The PDK used here is IHP SG13G2 with a modified .lib file: the timing, capacitance and power values were changed, while the .lef, .gds and wire RC files are unchanged. All results below are for the modified .lib, and differ from what the original PDK gives.

===== src/rtl/ram_req_ctrl_if.sv =====
// rtl/ram_req_ctrl_if.sv - request/response handshake and RAM port bundle for ram_req_ctrl
// master = requester plus RAM side, slave = the controller.
interface ram_req_ctrl_if #(
  parameter int ADDR_W = 16,
  parameter int DATA_W = 8,
  parameter int LEN_W  = 4
);
  logic              req_valid;
  logic              req_ready;
  logic              req_wr;
  logic [ADDR_W-1:0] req_addr;
  logic [DATA_W-1:0] req_wdata;
  logic [LEN_W-1:0]  req_len;
  logic              rsp_valid;
  logic              rsp_ready;
  logic [DATA_W-1:0] rsp_rdata;
  logic              rsp_last;
  logic              mem_clr;
  logic              mem_wren;
  logic [ADDR_W-1:0] mem_addr;
  logic [DATA_W-1:0] mem_wdata;
  logic [DATA_W-1:0] mem_rdata;

  modport master (
    output req_valid, req_wr, req_addr, req_wdata, req_len, rsp_ready, mem_rdata,
    input  req_ready, rsp_valid, rsp_rdata, rsp_last, mem_clr, mem_wren, mem_addr, mem_wdata
  );

  modport slave (
    input  req_valid, req_wr, req_addr, req_wdata, req_len, rsp_ready, mem_rdata,
    output req_ready, rsp_valid, rsp_rdata, rsp_last, mem_clr, mem_wren, mem_addr, mem_wdata
  );
endinterface


===== src/rtl/ram_req_ctrl.sv =====
// rtl/ram_req_ctrl.sv - burst read/fill sequencer in front of the 64K x 8 RAM
// Reads land in a small response FIFO; beat issue is throttled so it never overflows.
module ram_req_ctrl #(
  parameter int ADDR_W    = 16,
  parameter int DATA_W    = 8,
  parameter int LEN_W     = 4,
  parameter int RSP_DEPTH = 4
) (
  input  logic         clk,
  input  logic         rst,
  ram_req_ctrl_if.slave bus
);
  localparam int PTR_W = $clog2(RSP_DEPTH);
  localparam int CNT_W = PTR_W + 1;

  typedef enum logic [1:0] {S_INIT, S_IDLE, S_WR, S_RD} state_t;

  state_t            state;
  logic [ADDR_W-1:0] cur;
  logic [LEN_W-1:0]  cnt;
  logic              rd_cap;
  logic              rd_last;
  logic              clr_q;
  logic              wren_q;
  logic [ADDR_W-1:0] addr_q;
  logic [DATA_W-1:0] wdata_q;

  logic [DATA_W:0]   fifo_q [RSP_DEPTH];
  logic [PTR_W-1:0]  wp;
  logic [PTR_W-1:0]  rp;
  logic [CNT_W-1:0]  count;
  logic [CNT_W:0]    occ;
  logic              space;
  logic              push;
  logic              pop;
  logic              accept;

  // An in-flight capture already owns a FIFO slot.
  assign occ    = {1'b0, count} + {{CNT_W{1'b0}}, rd_cap};
  assign space  = occ < (CNT_W+1)'(RSP_DEPTH);
  assign push   = rd_cap;
  assign pop    = bus.rsp_valid && bus.rsp_ready;

  assign bus.rsp_valid = (count != '0);
  assign bus.rsp_rdata = bus.rsp_valid ? fifo_q[rp][DATA_W-1:0] : '0;
  assign bus.rsp_last  = bus.rsp_valid && fifo_q[rp][DATA_W];

  // Hold off requests while the RAM clear is on the wire.
  assign bus.req_ready = (state == S_IDLE) && !clr_q;
  assign accept        = bus.req_valid && bus.req_ready;

  assign bus.mem_clr   = clr_q;
  assign bus.mem_wren  = wren_q;
  assign bus.mem_addr  = addr_q;
  assign bus.mem_wdata = wdata_q;

  always_ff @(posedge clk) begin
    if (!rst) begin
      state   <= S_INIT;
      cur     <= '0;
      cnt     <= '0;
      rd_cap  <= 1'b0;
      rd_last <= 1'b0;
      clr_q   <= 1'b0;
      wren_q  <= 1'b0;
      addr_q  <= '0;
      wdata_q <= '0;
      wp      <= '0;
      rp      <= '0;
      count   <= '0;
    end else begin
      clr_q  <= 1'b0;
      rd_cap <= 1'b0;

      if (push) begin
        fifo_q[wp] <= {rd_last, bus.mem_rdata};
        wp         <= wp + PTR_W'(1);
      end
      if (pop) rp <= rp + PTR_W'(1);
      case ({push, pop})
        2'b10:   count <= count + CNT_W'(1);
        2'b01:   count <= count - CNT_W'(1);
        default: ;
      endcase

      case (state)
        S_INIT: begin
          clr_q <= 1'b1;
          state <= S_IDLE;
        end
        S_IDLE: begin
          if (accept) begin
            if (bus.req_wr) begin
              wren_q  <= 1'b1;
              addr_q  <= bus.req_addr;
              wdata_q <= bus.req_wdata;
              cur     <= bus.req_addr + ADDR_W'(1);
              cnt     <= bus.req_len;
              state   <= S_WR;
            end else if (space) begin
              addr_q  <= bus.req_addr;
              rd_cap  <= 1'b1;
              rd_last <= (bus.req_len == '0);
              cur     <= bus.req_addr + ADDR_W'(1);
              cnt     <= bus.req_len - LEN_W'(1);
              state   <= (bus.req_len == '0) ? S_IDLE : S_RD;
            end else begin
              cur   <= bus.req_addr;
              cnt   <= bus.req_len;
              state <= S_RD;
            end
          end
        end
        S_WR: begin
          // Address and data hold on the closing edge so the RAM sees no stray write.
          if (cnt == '0) begin
            wren_q <= 1'b0;
            state  <= S_IDLE;
          end else begin
            addr_q <= cur;
            cur    <= cur + ADDR_W'(1);
            cnt    <= cnt - LEN_W'(1);
          end
        end
        S_RD: begin
          if (space) begin
            addr_q  <= cur;
            rd_cap  <= 1'b1;
            rd_last <= (cnt == '0);
            cur     <= cur + ADDR_W'(1);
            cnt     <= cnt - LEN_W'(1);
            if (cnt == '0) state <= S_IDLE;
          end
        end
        default: state <= S_INIT;
      endcase
    end
  end
endmodule


===== src/flat_wrapper.sv =====
// flat-port wrapper written by rule: the top's interface ports become plain ports
module ram_req_ctrl_flat 
#(
  parameter int ADDR_W    = 16,
  parameter int DATA_W    = 8,
  parameter int LEN_W     = 4,
  parameter int RSP_DEPTH = 4
)
  (clk, rst, bus_req_valid, bus_req_wr, bus_req_addr, bus_req_wdata, bus_req_len, bus_rsp_ready, bus_mem_rdata, bus_req_ready, bus_rsp_valid, bus_rsp_rdata, bus_rsp_last, bus_mem_clr, bus_mem_wren, bus_mem_addr, bus_mem_wdata);
  ram_req_ctrl_if #(.ADDR_W(ADDR_W), .DATA_W(DATA_W), .LEN_W(LEN_W)) bus_i ();
  input  logic clk;
  input  logic rst;
  input wire logic [$bits(bus_i.req_valid)-1:0] bus_req_valid;
  input wire logic [$bits(bus_i.req_wr)-1:0] bus_req_wr;
  input wire logic [$bits(bus_i.req_addr)-1:0] bus_req_addr;
  input wire logic [$bits(bus_i.req_wdata)-1:0] bus_req_wdata;
  input wire logic [$bits(bus_i.req_len)-1:0] bus_req_len;
  input wire logic [$bits(bus_i.rsp_ready)-1:0] bus_rsp_ready;
  input wire logic [$bits(bus_i.mem_rdata)-1:0] bus_mem_rdata;
  output wire logic [$bits(bus_i.req_ready)-1:0] bus_req_ready;
  output wire logic [$bits(bus_i.rsp_valid)-1:0] bus_rsp_valid;
  output wire logic [$bits(bus_i.rsp_rdata)-1:0] bus_rsp_rdata;
  output wire logic [$bits(bus_i.rsp_last)-1:0] bus_rsp_last;
  output wire logic [$bits(bus_i.mem_clr)-1:0] bus_mem_clr;
  output wire logic [$bits(bus_i.mem_wren)-1:0] bus_mem_wren;
  output wire logic [$bits(bus_i.mem_addr)-1:0] bus_mem_addr;
  output wire logic [$bits(bus_i.mem_wdata)-1:0] bus_mem_wdata;
  assign bus_i.req_valid = bus_req_valid;
  assign bus_i.req_wr = bus_req_wr;
  assign bus_i.req_addr = bus_req_addr;
  assign bus_i.req_wdata = bus_req_wdata;
  assign bus_i.req_len = bus_req_len;
  assign bus_i.rsp_ready = bus_rsp_ready;
  assign bus_i.mem_rdata = bus_mem_rdata;
  assign bus_req_ready = bus_i.req_ready;
  assign bus_rsp_valid = bus_i.rsp_valid;
  assign bus_rsp_rdata = bus_i.rsp_rdata;
  assign bus_rsp_last = bus_i.rsp_last;
  assign bus_mem_clr = bus_i.mem_clr;
  assign bus_mem_wren = bus_i.mem_wren;
  assign bus_mem_addr = bus_i.mem_addr;
  assign bus_mem_wdata = bus_i.mem_wdata;
  ram_req_ctrl #(.ADDR_W(ADDR_W), .DATA_W(DATA_W), .LEN_W(LEN_W), .RSP_DEPTH(RSP_DEPTH)) u_core (.clk(clk), .rst(rst), .bus(bus_i));
endmodule

===== config.mk =====
export PLATFORM = ihp-sg13g2
export DESIGN_NAME = ram_req_ctrl_flat
export DESIGN_NICKNAME = d
export VERILOG_FILES = /design/src/rtl/ram_req_ctrl_if.sv /design/src/rtl/ram_req_ctrl.sv /design/src/flat_wrapper.sv
export SDC_FILE = /design/constraint.sdc
export NUM_CORES = 1
export LEC_CHECK = 0
export BUFFER_PORTS_ARGS = -buffer_cell sg13g2_buf_2
export CORE_ASPECT_RATIO = 0.8
export CORE_MARGIN = 25
export CORE_UTILIZATION = 35
export CTS_CLUSTER_DIAMETER = 100
export CTS_CLUSTER_SIZE = 8
export DETAILED_ROUTE_END_ITERATION = 8
export LIB_FILES = /design/modified/sg13g2_stdcell_typ_1p20V_25C.lib
export PLACE_DENSITY_LB_ADDON = 0.1
export SETUP_SLACK_MARGIN = 0.05
export SLEW_MARGIN = 30
export SYNTH_ARGS = -nofsm -noshare
export SYNTH_HDL_FRONTEND = slang
export SYNTH_SLANG_ARGS = --single-unit

===== constraint.sdc =====
create_clock -name clk -period 1.1 [get_ports clk]
set_input_delay 0.165 -clock clk [delete_from_list [all_inputs] [get_ports clk]]
set_output_delay 0.165 -clock clk [all_outputs]
set_load 0.02 [all_outputs]

===== ihp-sg13g2_excerpts/config.mk =====
# From ihp-sg13g2/config.mk (excerpt)
# The design's config.mk overrides what is set with ?=.
export DONT_USE_CELLS += \
sg13g2_lgcp_1 \
sg13g2_sighold \
sg13g2_slgcp_1 \
sg13g2_dfrbp_2
export CORE_MARGIN ?= 17.5
export PLACE_DENSITY ?= 0.65
export MIN_ROUTING_LAYER    ?= Metal2
export MAX_ROUTING_LAYER    ?= Metal5

===== ihp-sg13g2_excerpts/tech.lef =====
# From ihp-sg13g2/lef/sg13g2_tech.lef (excerpt)
LAYER Metal1
  TYPE ROUTING ;
  DIRECTION HORIZONTAL ;
  PITCH 0.42 ;
  WIDTH 0.16 ;
END Metal1
LAYER Metal2
  TYPE ROUTING ;
  DIRECTION VERTICAL ;
  PITCH 0.48 ;
  WIDTH 0.20 ;
END Metal2
LAYER Metal3
  TYPE ROUTING ;
  DIRECTION HORIZONTAL ;
  PITCH 0.42 ;
  WIDTH 0.20 ;
END Metal3
LAYER Metal4
  TYPE ROUTING ;
  DIRECTION VERTICAL ;
  PITCH 0.48 ;
  WIDTH 0.20 ;
END Metal4
LAYER Metal5
  TYPE ROUTING ;
  DIRECTION HORIZONTAL ;
  PITCH 0.42 ;
  WIDTH 0.20 ;
END Metal5
# From ihp-sg13g2/lef/sg13g2_stdcell.lef (excerpt)
SITE CoreSite
  CLASS CORE ;
  SIZE 0.48 BY 3.78 ;
END CoreSite

===== ihp-sg13g2_excerpts/setRC.tcl =====
# From ihp-sg13g2/setRC.tcl (excerpt)
# Resistance in kohm and capacitance in pF, per um of wire. Final timing uses extracted values instead.
set_layer_rc -layer Metal2 -resistance 2.53519E-03 -capacitance 1.69121E-04
set_layer_rc -layer Metal3 -resistance 1.54329E-03 -capacitance 1.82832E-04
set_layer_rc -layer Metal4 -resistance 6.31424E-04 -capacitance 1.66454E-04
set_layer_rc -layer Metal5 -resistance 6.84051E-04 -capacitance 8.57431E-05
set_wire_rc -signal -resistance 2.07259E-03 -capacitance 1.73072E-04
set_wire_rc -clock -resistance 2.48603E-03 -capacitance 1.44812E-04

===== ihp-sg13g2_excerpts/modified/cells.lib =====
/* modified .lib: these are not the original PDK's values */
/* An excerpt, not the whole library; the values are the modified ones that the flow read. Cells:
   for some kinds of gate, the type with the most instances after synthesis of run 1. It also covers
   part of the worst setup path after layout of run 1. Delay tables are given for some arcs of that
   path, cut to the rows and columns near its slews and loads. Further tables are examples, with
   their first few index points only. Everything else is left out. */
/* /design/modified/sg13g2_stdcell_typ_1p20V_25C.lib (modified) */
library (sg13g2_stdcell_typ_1p20V_25C) {
  delay_model : table_lookup;
  capacitive_load_unit (1,pf);
  leakage_power_unit : "1pW";
  time_unit : "1ns";
  voltage_unit : "1V";
  input_threshold_pct_fall : 50;
  input_threshold_pct_rise : 50;
  nom_voltage : 1.2;
  output_threshold_pct_fall : 50;
  output_threshold_pct_rise : 50;
  slew_lower_threshold_pct_fall : 20;
  slew_lower_threshold_pct_rise : 20;
  slew_upper_threshold_pct_fall : 80;
  slew_upper_threshold_pct_rise : 80;
  power_lut_template (POWER_7x7ds1) {
    variable_1 : input_transition_time;
    variable_2 : total_output_net_capacitance;
  }
  lu_table_template (TIMING_DELAY_7x7ds1) {
    variable_1 : input_net_transition;
    variable_2 : total_output_net_capacitance;
  }
  power_lut_template (passive_POWER_7x1ds1) {
    variable_1 : input_transition_time;
  }
  cell (sg13g2_a21oi_1) {
    area : 9.072;
    cell_leakage_power : 186.598;
    pin (Y) {
      direction : "output";
      function : "!((A1*A2)+B1)";
      internal_power () {
        related_pin : "B1";
        rise_power (POWER_7x7ds1) {
          index_1 ("0.0186, 0.0966, 0.174");
          index_2 ("0.001, 0.0234, 0.039");
          values ( \
            "0.00119058, 0.00142813, 0.00140621", \
            "0.00115902, 0.00129601, 0.0013215", \
            "0.00124078, 0.00125537, 0.00128696" \
          );
        }
      }
    }
    pin (A1) {
      direction : "input";
      capacitance : 0.00283308;
    }
    pin (A2) {
      direction : "input";
      capacitance : 0.00286652;
    }
    pin (B1) {
      direction : "input";
      capacitance : 0.00270559;
    }
  }
  cell (sg13g2_a21oi_2) {
    area : 14.5152;
    pin (Y) {
      direction : "output";
      function : "!((A1*A2)+B1)";
      timing () {
        related_pin : "A2";
        timing_sense : negative_unate;
        timing_type : combinational;
        cell_fall (TIMING_DELAY_7x7ds1) {
          index_1 ("0.0966, 0.174");
          index_2 ("0.001, 0.0468, 0.078");
          values ( \
            "0.0673265, 0.171806, 0.235162", \
            "0.0849039, 0.203428, 0.269406" \
          );
        }
      }
    }
    pin (A1) {
      direction : "input";
      capacitance : 0.00546426;
    }
    pin (A2) {
      direction : "input";
      capacitance : 0.00571546;
    }
    pin (B1) {
      direction : "input";
      capacitance : 0.0053017;
    }
  }
  cell (sg13g2_and2_1) {
    area : 9.072;
    cell_leakage_power : 177.517;
    pin (X) {
      direction : "output";
      function : "(A*B)";
      timing () {
        related_pin : "A";
        timing_sense : positive_unate;
        timing_type : combinational;
        cell_rise (TIMING_DELAY_7x7ds1) {
          index_1 ("0.0186, 0.0966, 0.174");
          index_2 ("0.001, 0.0234");
          values ( \
            "0.0855238, 0.174256", \
            "0.127048, 0.217036", \
            "0.154298, 0.245352" \
          );
        }
      }
    }
    pin (A) {
      direction : "input";
      capacitance : 0.00183064;
    }
    pin (B) {
      direction : "input";
      capacitance : 0.00182601;
    }
  }
  cell (sg13g2_buf_1) {
    area : 7.2576;
    cell_leakage_power : 165.475;
    pin (X) {
      direction : "output";
      function : "A";
      timing () {
        related_pin : "A";
        timing_sense : positive_unate;
        timing_type : combinational;
        cell_rise (TIMING_DELAY_7x7ds1) {
          index_1 ("0.0186, 0.0966");
          index_2 ("0.001, 0.0234, 0.039");
          values ( \
            "0.0372757, 0.0864863, 0.119168", \
            "0.0622307, 0.111921, 0.144656" \
          );
        }
      }
    }
    pin (A) {
      direction : "input";
      capacitance : 0.00190125;
    }
  }
  cell (sg13g2_dfrbpq_1) {
    area : 48.9888;
    cell_leakage_power : 760.669;
    pin (Q) {
      direction : "output";
      function : "IQ";
      timing () {
        related_pin : "CLK";
        timing_sense : non_unate;
        timing_type : rising_edge;
        cell_fall (TIMING_DELAY_7x7ds1) {
          index_1 ("0.0186, 0.0966");
          index_2 ("0.001, 0.0234, 0.039");
          values ( \
            "0.115714, 0.156838, 0.182798", \
            "0.143921, 0.18514, 0.211202" \
          );
        }
      }
    }
    pin (CLK) {
      direction : "input";
      capacitance : 0.00240962;
      internal_power () {
        rise_power (passive_POWER_7x1ds1) {
          index_1 ("0.0186, 0.0966");
          values ( \
            "0.0110468, 0.0106605" \
          );
        }
      }
    }
    pin (D) {
      direction : "input";
      capacitance : 0.00123507;
    }
    pin (RESET_B) {
      direction : "input";
      capacitance : 0.00442539;
    }
    ff (IQ,IQN) {
      clear : "RESET_B'";
      clocked_on : "CLK";
      next_state : "D";
    }
  }
  cell (sg13g2_inv_1) {
    area : 5.4432;
    cell_leakage_power : 144.277;
    pin (Y) {
      direction : "output";
      function : "!(A)";
      timing () {
        related_pin : "A";
        timing_sense : negative_unate;
        timing_type : combinational;
        cell_rise (TIMING_DELAY_7x7ds1) {
          index_1 ("0.0186, 0.0966, 0.174");
          index_2 ("0.001, 0.0234");
          values ( \
            "0.0203591, 0.0840479", \
            "0.0394351, 0.126105", \
            "0.0489647, 0.15942" \
          );
        }
      }
    }
    pin (A) {
      direction : "input";
      capacitance : 0.00237998;
    }
  }
  cell (sg13g2_mux2_1) {
    area : 18.144;
    cell_leakage_power : 342.411;
    pin (X) {
      direction : "output";
      function : "(!S*A0)+(S*A1)";
      timing () {
        related_pin : "A0";
        timing_sense : positive_unate;
        timing_type : combinational;
        cell_rise (TIMING_DELAY_7x7ds1) {
          index_1 ("0.0186, 0.0966");
          index_2 ("0.001, 0.0234");
          values ( \
            "0.0940926, 0.1782", \
            "0.136389, 0.220893" \
          );
        }
      }
      internal_power () {
        related_pin : "S";
        rise_power (POWER_7x7ds1) {
          index_1 ("0.0186, 0.0966, 0.174");
          index_2 ("0.001, 0.0234, 0.039");
          values ( \
            "0.00707988, 0.00737675, 0.0073982", \
            "0.00700864, 0.00729045, 0.007336", \
            "0.0069843, 0.00721089, 0.00725894" \
          );
        }
      }
    }
    pin (A0) {
      direction : "input";
      capacitance : 0.00291958;
    }
    pin (A1) {
      direction : "input";
      capacitance : 0.00302884;
    }
    pin (S) {
      direction : "input";
      capacitance : 0.00530283;
    }
  }
  cell (sg13g2_nand2_1) {
    area : 7.2576;
    cell_leakage_power : 181.178;
    pin (Y) {
      direction : "output";
      function : "!(A*B)";
    }
    pin (A) {
      direction : "input";
      capacitance : 0.00216445;
    }
    pin (B) {
      direction : "input";
      capacitance : 0.00223359;
    }
  }
  cell (sg13g2_nand2_2) {
    area : 10.8864;
    pin (Y) {
      direction : "output";
      function : "!(A*B)";
      timing () {
        related_pin : "A";
        timing_sense : negative_unate;
        timing_type : combinational;
        cell_fall (TIMING_DELAY_7x7ds1) {
          index_1 ("0.0186, 0.0966");
          index_2 ("0.001, 0.0468, 0.078");
          values ( \
            "0.033866, 0.156754, 0.237882", \
            "0.0593703, 0.20726, 0.289373" \
          );
        }
      }
    }
    pin (A) {
      direction : "input";
      capacitance : 0.00419372;
    }
    pin (B) {
      direction : "input";
      capacitance : 0.00428485;
    }
  }
  cell (sg13g2_nor2_1) {
    area : 7.2576;
    cell_leakage_power : 188.236;
    pin (Y) {
      direction : "output";
      function : "!(A+B)";
      timing () {
        related_pin : "A";
        timing_sense : negative_unate;
        timing_type : combinational;
        cell_rise (TIMING_DELAY_7x7ds1) {
          index_1 ("0.0186, 0.0966");
          index_2 ("0.001, 0.0234");
          values ( \
            "0.0339778, 0.140063", \
            "0.0531446, 0.165272" \
          );
        }
      }
    }
    pin (A) {
      direction : "input";
      capacitance : 0.00240214;
    }
    pin (B) {
      direction : "input";
      capacitance : 0.00230606;
    }
  }
  cell (sg13g2_o21ai_1) {
    area : 9.072;
    cell_leakage_power : 296.338;
    pin (Y) {
      direction : "output";
      function : "!((A1+A2)*B1)";
      timing () {
        related_pin : "A1";
        timing_sense : negative_unate;
        timing_type : combinational;
        cell_rise (TIMING_DELAY_7x7ds1) {
          index_1 ("0.0186, 0.0966");
          index_2 ("0.001, 0.0234");
          values ( \
            "0.0454522, 0.152066", \
            "0.0648368, 0.174102" \
          );
        }
      }
    }
    pin (A1) {
      direction : "input";
      capacitance : 0.00337155;
    }
    pin (A2) {
      direction : "input";
      capacitance : 0.0033406;
    }
    pin (B1) {
      direction : "input";
      capacitance : 0.00320963;
    }
  }
  cell (sg13g2_or3_1) {
    area : 12.7008;
    cell_leakage_power : 192.638;
    pin (X) {
      direction : "output";
      function : "(A+B+C)";
    }
    pin (A) {
      direction : "input";
      capacitance : 0.00264611;
    }
    pin (B) {
      direction : "input";
      capacitance : 0.00257818;
    }
    pin (C) {
      direction : "input";
      capacitance : 0.00245114;
    }
  }
  cell (sg13g2_or4_1) {
    area : 14.5152;
    pin (X) {
      direction : "output";
      function : "(A+B+C+D)";
      timing () {
        related_pin : "B";
        timing_sense : positive_unate;
        timing_type : combinational;
        cell_fall (TIMING_DELAY_7x7ds1) {
          index_1 ("0.0186, 0.0966, 0.174");
          index_2 ("0.001, 0.0234");
          values ( \
            "0.192205, 0.284353", \
            "0.220322, 0.312637", \
            "0.241316, 0.334278" \
          );
        }
      }
    }
    pin (A) {
      direction : "input";
      capacitance : 0.00263961;
    }
    pin (B) {
      direction : "input";
      capacitance : 0.00254709;
    }
    pin (C) {
      direction : "input";
      capacitance : 0.00251368;
    }
    pin (D) {
      direction : "input";
      capacitance : 0.00242994;
    }
  }
  cell (sg13g2_tiehi) {
    area : 7.2576;
    cell_leakage_power : 131.229;
    pin (L_HI) {
      direction : "output";
      function : "1";
    }
  }
  cell (sg13g2_xnor2_1) {
    area : 14.5152;
    cell_leakage_power : 471.336;
    pin (Y) {
      direction : "output";
      function : "!(A^B)";
      timing () {
        related_pin : "A";
        timing_sense : non_unate;
        timing_type : combinational;
        cell_rise (TIMING_DELAY_7x7ds1) {
          index_1 ("0.0186, 0.0966");
          index_2 ("0.001, 0.0234");
          values ( \
            "0.0467806, 0.160317", \
            "0.0704665, 0.187981" \
          );
        }
      }
    }
    pin (A) {
      direction : "input";
      capacitance : 0.00387904;
    }
    pin (B) {
      direction : "input";
      capacitance : 0.00351093;
    }
  }
}

(results with the modified .lib)
# Use of the excerpt's cells after synthesis of run 1
# synth_cells_by_type
lib_cell,count,area_um2
dfrbpq_1,95,4653.9
a21oi_1,51,462.7
and2_1,48,435.5
mux2_1,40,725.8
nor2_1,38,275.8
nand2_1,34,246.8
o21ai_1,30,272.2
buf_1,30,217.7
inv_1,18,98.0
xnor2_1,7,101.6
or3_1,3,38.1
or4_1,2,29.0
nand2_2,2,21.8
tiehi,1,7.3
types not in the excerpt (22),200,2503.3
all cells,599,10089.3

# Slew, load and delay along the final worst setup path of run 1
# Extracted parasitics: loads include the wires, and delays are computed at the effective capacitance, not at the whole load.
# layout_path_start
path_type,reg-to-reg
launch_clock_arrival_ns,0.2091
# layout_path_arcs
lib_cell,pins,edge_in_out,wire_delay_in_ns,input_transition_ns,output_load_pF,cell_delay_ns,t_out_ns
dfrbpq_1,CLK->Q,rise->fall,0.0000,0.0196,0.0063,0.1258,0.3349
or4_1,B->X,fall->fall,0.0000,0.0215,0.0108,0.2337,0.5687
a22oi_1,B1->Y,fall->rise,0.0002,0.0697,0.0072,0.1124,0.6813
buf_2,A->X,rise->rise,0.0000,0.1004,0.0102,0.0817,0.7630
buf_1,A->X,rise->rise,0.0001,0.0261,0.0050,0.0484,0.8115
nand2_2,A->Y,rise->fall,0.0000,0.0224,0.0119,0.0646,0.8762
buf_8,A->X,fall->fall,0.0001,0.0564,0.0496,0.0730,0.9493
a221oi_1,B1->Y,fall->rise,0.0018,0.0257,0.0072,0.1501,1.1012
a21oi_2,A2->Y,rise->fall,0.0001,0.1513,0.0072,0.0953,1.1965
# layout_path_end
t_arrival_ns,1.1966
required_ns,1.2016
slack_ns,0.0050

(results with the modified .lib)
==> out/metrics.csv, run 1 <==
stage,metric,value,unit
cts,clkSinkCount,95,
cts,cts-buffers-inserted,17,
routing,detail-route-antenna-nets,0,
routing,via_count,4897,
finish,area_growth,28.1,%
placed_design,gp_congestion,0.534,
finish,diodes,0,
power_and_ir_drop,power.density,724,nW/um^2
critical_path,cp-end-kind,flip-flop,
critical_path,arrival,1.20,ns
placed_design,post-place-ws,-0.0743,ns
cts,clk_path_buf_depth,2,
die,start_util,36.2,%
flow_run,maxCapViolCount,0,
die,die-height,202,um
die,dieWidth,240,um
critical_path,cp-start-kind,flip-flop,
timing,skew,0.0228,ns
routing,dr_wl_metal3,12300,um
die,well_tap_count,0,
routing,first_pass_iters,6,
global_routing,grt-ovfl-total,0,
finish,nFillCells,1668,
routing,via_per_inst,5.71,
critical_path,critPathKind,flip-flop to flip-flop,
placed_design,place.port_buffers,77,
finish,fin_area,12900,sq um
die,pin_count,78,
logic_synthesis,ys_ff_latch,95,
die,core-area,27900,sq um
cts,clk_latency,0.21,ns
timing,layout_setup_ws,0.00496,ns
critical_path,cp.required,1.20,ns
global_routing,grt_max_degree,17,
logic_synthesis,syn_inst,599,
logic_synthesis,synth.distinct_cells,36,
routing,highest_layer,Metal4,
routing,totalWireLength,23500,um
finish,fin_nets,899,
logic_synthesis,syn_avg_cell_area,16.8,sq um
timing,rsz0062_at_grt,yes,
global_routing,grt_pass1_vias,5426,
routing,routedWlPerCell,27.5,um
power_and_ir_drop,ir_drop,0.0141,V
timing,timing.hold.ws,0.122,ns
die,dieArea,48400,sq um
global_routing,grtUsageTotal,6.51,%
logic_synthesis,yosysWarnings,1,
die,rows,39,
finish,drive_above_1_share,19.0,%
timing,drv_fanout,1,
cts,path_clk_slew,0.02,ns
placed_design,post_dp_cell_area,11600,sq um
timing,slew_headroom,90.6,%
placed_design,hpwl,18600,um
run_status,outcome,finished with violations,
timing,hold_violations,0,
timing,setup_viol,0,
timing,worstMarginPinSlew,0.237,ns
logic_synthesis,ys.flop_type,dfrbpq_1,
timing,period_needed,1.10,ns
critical_path,crit_path_max_fanout,8,
routing,wl_metal4,254,um
global_routing,grt_pass1_wl,36200,um
logic_synthesis,yosysSeqAreaShare,46.1,%
cts,root_buffer,buf_8,
cts,cts_tree,done,
routing,drt_iter0_drc,254,
timing,max_freq,913,MHz
power_and_ir_drop,p_leak,2.16,uW
global_routing,antenna_found_initial,0,
run_status,violations,fanout limit,
timing,drv_slew,0,
logic_synthesis,netlist_area,10100,sq um
routing,wl_metal2,11000,um
routing,drt_drc_violations_left,0,
cts,cts.htree.levels,4,
cts,hold_buffers,0,
power_and_ir_drop,p_total,9370,uW
timing,fin_crit_sh,99.5,%
hold_path,hold_path_class,primary input to flip-flop,
finish,final_cell_count_no_fill,857,
placed_design,dpl.cell_count,808,
==> what timing repair did <==
action | in CTS | in global routing
gates resized for setup | 31 | 37
pin swaps | 24 | 28
hold endpoints to repair | 0 | 0
cloned | 0 | 0
setup endpoints to repair | 44 | 53
setup buffers | 13 | 18
==> synth_stat cells (all sizes together), types with 2 or more instances <==
cell type   n  area share (%)
nand2b     24             2.2
a21oi      51             4.6
mux2       40             7.2
nor4        6            0.65
nor2       39             2.8
or4         2            0.29
nor3       28             2.7
buf        59             6.2
dfrbpq     95              46
nand3      23             2.1
or3         3            0.38
a21o        3            0.38
and3        6            0.76
mux4        9             3.4
xor2        6            0.86
nor2b      13             1.2
inv        18            0.97
a22oi      16             1.7
and2       48             4.3
nand2      36             2.7
nand4       9            0.97
xnor2       7             1.0
o21ai      30             2.7
a221oi     18             2.6
and4        4            0.58
nand3b      4            0.50
==> logic make-up after synthesis <==
kind of cell / count (synthesis) / synth area share [%]
compound gates: 118 / 12.0
xor+xnor: 13 / 1.87
buf+inv: 77 / 7.16
flops: 95 / 46.1
mux: 49 / 10.6
other cells: 1 / 0.0719
simple gates: 246 / 22.2
==> cell usage in the layout, fill, tap and decap left out, types with 19 or more instances in the layout <==
cell type and instances:
a21oi_1 47, and2_1 46, buf_1 88, buf_2 98, dfrbpq_1 91, inv_1 19, mux2_1 40, nand2_1 32
nand2b_1 23, nand3_1 23, nor2_1 35, nor3_1 20, o21ai_1 30, tiehi 95
==> layer usage <==
metal   up-vias  GRT usage (%)
Metal5        -              0
Metal4        0              0
Metal3       56           12.6
Metal2     2233           13.5
Metal1     2608              -
==> registers in the layout, summed over array words and instances (netlist names), 2 cells and up, named ones only <==
signal                flops
u_core.fifo_q            36
u_core.bus.mem_addr      16
u_core.cur               16
u_core.bus.mem_wdata      8
u_core.cnt                4
u_core.count              3
u_core.rp                 2
u_core.state              2
u_core.wp                 2
==> layout make-up <==
cell class / instances / area (sq um) / share of cell area [%]
Clock buffer: 17 / 749 / 5.80
Clock inverter: 1 / 5.44 / 0.0421
Inverter: 18 / 98.0 / 0.758
Multi-Input combinational cell: 426 / 4790 / 37.1
Sequential cell: 95 / 4660 / 36.1
Tie cell: 95 / 689 / 5.33
Timing Repair Buffer: 205 / 1930 / 14.9
==> power by group <==
part           internal [uW]  total [uW]  switching [uW]
logic                    653        1510             859
clock network           1580        2550             969
registers               5170        5300             135
total                   7400        9370            1960
==> stage by stage <==
step / util (%) / TNS (ns)
after floorplan: - / 0
after global placement: 41.5 / -0.170
after detailed placement: 41.5 / -0.275
after CTS: 45.2 / -0.000883
after global routing: 46.4 / -2.50
final: 46.4 / 0
==> final timing paths <==
path | start | end | slack [ns] | cells after the start
hold reg to reg | u_core.bus.mem_addr[1] | u_core.bus.mem_addr[1] | 0.23 | 2
hold / removal | bus_req_wdata[7] | u_core.bus.mem_wdata[7] | 0.12 | 3
setup / recovery | u_core.cnt[0] | u_core.cur[8] | 0.005 | 8
setup reg to reg | u_core.cnt[0] | u_core.cur[8] | 0.005 | 8
==> critical path: stages, from the launching register on <==
cell and delay, ns:
dfrbpq_1 0.13, or4_1 0.23, a22oi_1 0.11, buf_2 0.08
buf_1 0.05, nand2_2 0.06, buf_8 0.07, a221oi_1 0.15
a21oi_2 0.10
Note: power is estimated with default switching activity, not from simulation.
==> inputs of run 2 (changes only) <==
REMOVE_ABC_BUFFERS = 1   (was unset)
(results with the modified .lib)
==> run 2 against run 1 <==
Against the previous run:
- the flow finishes with violations (fanout limit, setup timing)
- design area down 0.66%
- clock power barely moved
- maximum frequency shrank 2.3%
- power fell by 0.73%
- clock-buffer cell count stayed put
- via count increased by 0.80%
- critical endpoint is now u_core.cur[5]
- largest power group unchanged
- critical path depth is 1 higher
==> out/metrics.csv, run 2 (same netlist as run 1, synthesis figures left out) <==
stage,metric,value,unit
run_status,outcome,finished with violations,
run_status,violations,"fanout limit, setup timing",
placed_design,place.port_buffers,77,
routing,dr_wl_metal3,10800,um
die,die-height,202,um
placed_design,gp_congestion,0.525,
cts,clkSinkCount,95,
flow_run,maxCapViolCount,0,
power_and_ir_drop,p_leak,2.17,uW
power_and_ir_drop,p_total,9300,uW
placed_design,post-place-ws,-0.119,ns
routing,via_per_inst,5.79,
timing,rsz0062_at_grt,yes,
finish,largest_reg_flops,36,
finish,final_cell_count_no_fill,852,
critical_path,max_stage_delay,0.22,ns
critical_path,critPathKind,flip-flop to flip-flop,
finish,final_common_cell,tiehi,
hold_path,hold_depth,3,
finish,area_growth,27.3,%
critical_path,critPathSlowestCell,or4_1,
critical_path,reg2reg_slack,-0.02,ns
routing,wl_metal4,635,um
cts,cts_tree,done,
timing,drv_fanout,1,
timing,hold_violations,0,
critical_path,reg2reg_depth,9,
cts,root_buffer,buf_8,
timing,fin_crit_sh,102,%
finish,diodes,0,
placed_design,dpl.cell_count,808,
cts,clk_latency,0.20,ns
critical_path,cp-start-kind,flip-flop,
hold_path,hold_end,u_core.bus.mem_wdata[2],
die,core-area,27900,sq um
die,dieWidth,240,um
routing,totalWireLength,22500,um
global_routing,grt_pass1_wl,34800,um
routing,routedWlPerCell,26.4,um
finish,drive_above_1_share,17.7,%
critical_path,crit_buf_inv,4,
cts,path_clk_slew,0.02,ns
global_routing,grtUsageTotal,6.14,%
die,dieArea,48400,sq um
timing,setup_viol,7,
die,start_util,36.2,%
power_and_ir_drop,power.density,724,nW/um^2
timing,slew_headroom,92.2,%
timing,layout_setup_ws,-0.0207,ns
critical_path,cp-end-kind,flip-flop,
cts,cts-buffers-inserted,17,
routing,wl_metal2,11100,um
critical_path,path_cells,"or4_1, a22oi_1, buf_1, buf_2, nand2_2, buf_1, buf_8, a221oi_1, a21oi_1",
critical_path,timing.rr.start,u_core.cnt[1],
routing,detail-route-antenna-nets,0,
routing,drt_iter0_drc,203,
critical_path,arrival,1.22,ns
hold_path,hold_path_class,primary input to flip-flop,
global_routing,grt-ovfl-total,0,
die,well_tap_count,0,
finish,regMostFlops,u_core.fifo_q,
timing,worstMarginPinSlew,0.197,ns
critical_path,r2r_end,u_core.cur[5],
critical_path,cpMostUsedCell,buf_1,
routing,via_count,4936,
placed_design,hpwl,17600,um
timing,skew,0.0106,ns
die,pin_count,78,
timing,period_needed,1.12,ns
critical_path,cp.required,1.20,ns
cts,clk_path_buf_depth,2,
timing,max_freq,892,MHz
die,rows,39,
global_routing,antenna_found_initial,0,
power_and_ir_drop,ir_drop,0.0128,V
timing,timing.hold.ws,0.116,ns
timing,drv_slew,0,
global_routing,grt_max_degree,17,
critical_path,crit_path_max_fanout,8,
finish,nFillCells,1687,
routing,drt_drc_violations_left,0,
finish,final_cell_mix,"tiehi, buf_2, dfrbpq_1",
finish,fin_nets,894,
routing,first_pass_iters,5,
cts,cts.htree.levels,4,
global_routing,grt_pass1_vias,5281,
hold_path,worst_hold_startpoint,bus_req_wdata[2],
critical_path,critical_path.top_delay_family,compound AO/OA/AOI/OAI gates,
run 2: changes by cell type in the layout (fill, tap and decap cells not counted), sizes merged:
| cell | delta |
|---|---|
| buf | -5 |
run 2: cell type report:
class | count | area (sq um) | area share, %
Clock buffer | 17 | 749 | 5.83
Tie cell | 95 | 689 | 5.37
Sequential cell | 95 | 4660 | 36.3
Multi-Input combinational cell | 426 | 4750 | 37.0
Clock inverter | 1 | 5.44 | 0.0424
Inverter | 18 | 98.0 | 0.763
Timing Repair Buffer | 200 | 1890 | 14.7
run 2: repair_timing:
item | 4_1_cts | 5_1_grt
hold endpoints to repair | 0 | 0
setup endpoints to repair | 45 | 59
setup buffers | 16 | 10
resized for setup | 37 | 17
pin swaps | 30 | 25
hold buffers | 0 | 0
run 2: metrics by stage:
step,instance area [sq um],setup TNS (ns),util (%)
6_report,12800,-0.0511,46.1
4_1_cts,12700,-0.000496,45.4
3_3_place_gp,11600,-0.632,41.6
5_1_grt,12800,-1.84,46.1
3_5_place_dp,11600,-0.670,41.6
2_1_floorplan,10100,-15.14,-
run 2: per-layer routing:
metal	part of all wire [%]	vias to the layer above	GRT usage, %
Metal1	-	2597	-
Metal2	49	2239	13.6
Metal3	48	98	11.0
Metal4	2.8	2	0.168
Metal5	0.053	-	0
run 2: worst max-delay path by stage:
stage | startpoint | end | slack, ns | cells past startpoint
floorplan | u_core.state[1] | u_core.bus.mem_addr[0] | -0.58 | 5
global placement | bus_req_addr[3] | u_core.cur[15] | -0.13 | 7
detailed placement | bus_req_addr[3] | u_core.cur[15] | -0.12 | 7
CTS | u_core.cnt[1] | u_core.cnt[2] | -0.0005 | 7
global route | u_core.cur[8] | u_core.cur[13] | -0.13 | 5
finish | u_core.cnt[1] | u_core.cur[5] | -0.02 | 9
run 2: power by group:
group | total (uW) | switching [uW] | internal (uW)
registers | 5310 | 140 | 5170
logic | 1440 | 805 | 635
clock network | 2550 | 967 | 1580
total | 9300 | 1910 | 7380
run 2: tightest hold or removal path: stages:
cell	delay (ns)
buf_2	0.04
nand2_1	0.03
a21oi_1	0.05
==> inputs of run 3 (changes only) <==
SETUP_SLACK_MARGIN = unset   (was 0.05)
(results with the modified .lib)
==> run 3 against run 2 <==
Against the previous run:
- the flow still finishes with violations (fanout limit, setup timing)
- global-route usage about the same
- first-iteration DRC count up 14%
- power down 0.99%
- maximum frequency up 0.15%
- worst hold slack about the same
- register-to-register slack about the same
- clock power about the same
- largest power group unchanged
==> out/metrics.csv, run 3 (same netlist as run 1, synthesis figures left out) <==
stage,metric,value,unit
placed_design,place.port_buffers,77,
power_and_ir_drop,ir_drop,0.00838,V
finish,largest_reg_flops,36,
timing,layout_setup_ws,-0.0191,ns
routing,first_pass_iters,4,
routing,via_count,4896,
finish,final_common_cell,buf_2,
timing,timing.hold.ws,0.116,ns
routing,routedWlPerCell,26.4,um
routing,drt_iter0_drc,231,
cts,clkSinkCount,95,
critical_path,timing.rr.start,u_core.push,
power_and_ir_drop,p_int,7310,uW
routing,totalWireLength,22300,um
critical_path,critPathKind,flip-flop to flip-flop,
global_routing,global_route.usage.metal3,11.0,%
routing,detail-route-antenna-nets,0,
routing,wl_metal4,578,um
power_and_ir_drop,power.density,727,nW/um^2
hold_path,hold_path_class,primary input to flip-flop,
run_status,outcome,finished with violations,
critical_path,r2r_end,u_core.cur[15],
die,dieArea,48400,sq um
global_routing,grt-ovfl-total,0,
cts,hold_buffers,0,
cts,cts_tree,done,
power_and_ir_drop,p_total,9200,uW
power_and_ir_drop,switching_share,20.5,%
run_status,violations,"fanout limit, setup timing",
timing,drv_fanout,1,
die,rows,39,
timing,slew_headroom,91.9,%
die,well_tap_count,0,
global_routing,grtUsagemetal4,0.150,%
die,dieWidth,240,um
placed_design,gp_congestion,0.525,
global_routing,antenna_found_initial,0,
routing,via_per_inst,5.79,
die,core-area,27900,sq um
finish,fin_nets,888,
finish,nFillCells,1699,
finish,final_cell_mix,"buf_2, tiehi, dfrbpq_1",
placed_design,hpwl,17600,um
power_and_ir_drop,comb_power_share,14.7,%
critical_path,cp.required,1.20,ns
power_and_ir_drop,switchingPower,1890,uW
cts,clk_latency,0.20,ns
timing,period_needed,1.12,ns
power_and_ir_drop,seq_power_share,57.7,%
critical_path,arrival,1.22,ns
timing,fin_crit_sh,102,%
global_routing,top_usage_layer,Metal2,
global_routing,grtUsageTotal,6.10,%
hold_path,hold_end,u_core.bus.mem_wdata[2],
critical_path,reg2reg_depth,7,
timing,worstMarginPinSlew,0.204,ns
cts,clk_path_buf_depth,2,
finish,regMostFlops,u_core.fifo_q,
finish,drive_above_1_share,16.7,%
cts,cts.htree.levels,4,
routing,drt_drc_violations_left,0,
critical_path,crit_path_max_fanout,4,
power_and_ir_drop,p_leak,2.19,uW
finish,regArea,4660,sq um
timing,skew,0.0105,ns
critical_path,cp-end-kind,flip-flop,
routing,wl_metal2,11000,um
cts,path_clk_slew,0.02,ns
timing,max_freq,894,MHz
global_routing,grt_max_degree,17,
hold_path,hold_depth,3,
die,die-height,202,um
global_routing,metal2_usage,13.4,%
power_and_ir_drop,clkPwrFrac,27.6,%
global_routing,grt_pass1_wl,34500,um
timing,drv_slew,0,
cts,root_buffer,buf_8,
cts,cts-buffers-inserted,17,
critical_path,reg2reg_slack,-0.02,ns
finish,area_growth,25.4,%
timing,hold_violations,0,
die,pin_count,78,
finish,diodes,0,
hold_path,worst_hold_startpoint,bus_req_wdata[2],
global_routing,grt_pass1_vias,5222,
flow_run,maxCapViolCount,0,
finish,multi_input_area,4730,sq um
timing,rsz0062_at_grt,yes,
routing,dr_wl_metal3,10800,um
timing,setup_viol,1,
critical_path,cp-start-kind,flip-flop,
die,start_util,36.2,%
[run 3: cell types whose count changed in the layout (fill, tap and decap cells not counted), sizes merged]
cell and delta:
buf -6
[run 3: layout make-up]
type                    instances  area share (%)
repair buffers                194            13.6
inverters                      18           0.774
clock buffers                  17            5.92
clock inverters                 1          0.0430
flip-flops and latches         95            36.8
multi-input cells             426            37.4
tie cells                      95            5.45
[run 3: how the worst max path moves through the flow]
stage                     from                      to  cells after the start
5_1_grt            u_core.push          u_core.cur[15]                      7
6_report           u_core.push          u_core.cur[15]                      7
2_1_floorplan  u_core.state[1]  u_core.bus.mem_addr[0]                      5
3_3_place_gp   bus_req_addr[3]          u_core.cur[15]                      7
3_5_place_dp   bus_req_addr[3]          u_core.cur[15]                      7
4_1_cts              flip-flop            bus_rsp_last                      4
[run 3: critical path: stages, from the launching register on]
cell	delay, ns
dfrbpq_2	0.14
and2_1	0.09
a221oi_1	0.18
buf_2	0.10
buf_2	0.06
nand4_1	0.14
mux2_1	0.24
o21ai_1	0.07
[run 3: stage by stage]
stage / setup TNS, ns / utilization, % / worst slack (ns) / instance area, sq um / std cells
floorplan: -15.14 / - / -0.582 / 10100 / 634
global route: -1.59 / 45.4 / -0.117 / 12700 / 846
global placement: -0.632 / 41.6 / -0.125 / 11600 / 808
CTS: -0.0203 / 44.6 / -0.00640 / 12400 / 832
detailed placement: -0.670 / 41.6 / -0.119 / 11600 / 808
finish: -0.0191 / 45.4 / -0.0191 / 12700 / 846
[run 3: power groups by stage]
stage               logic, uW  registers [uW]  clock network, uW
global route             1510            5340               2750
finish                   1350            5310               2540
detailed placement       1260            5340                  0
CTS                      1320            5310               2620
floorplan                 645            5380                  0
global placement         1250            5330                  0
[run 3: repair_timing]
item / 4_1_cts / 5_1_grt
gates resized for setup: 12 / 23
setup endpoints to repair: 22 / 48
setup buffers: 6 / 14
pin swaps: 14 / 24
[run 3: layer usage]
metal	up-vias	part of all wire, %
Metal5	-	0.013
Metal1	2583	-
Metal4	2	2.6
Metal2	2216	49
Metal3	95	48
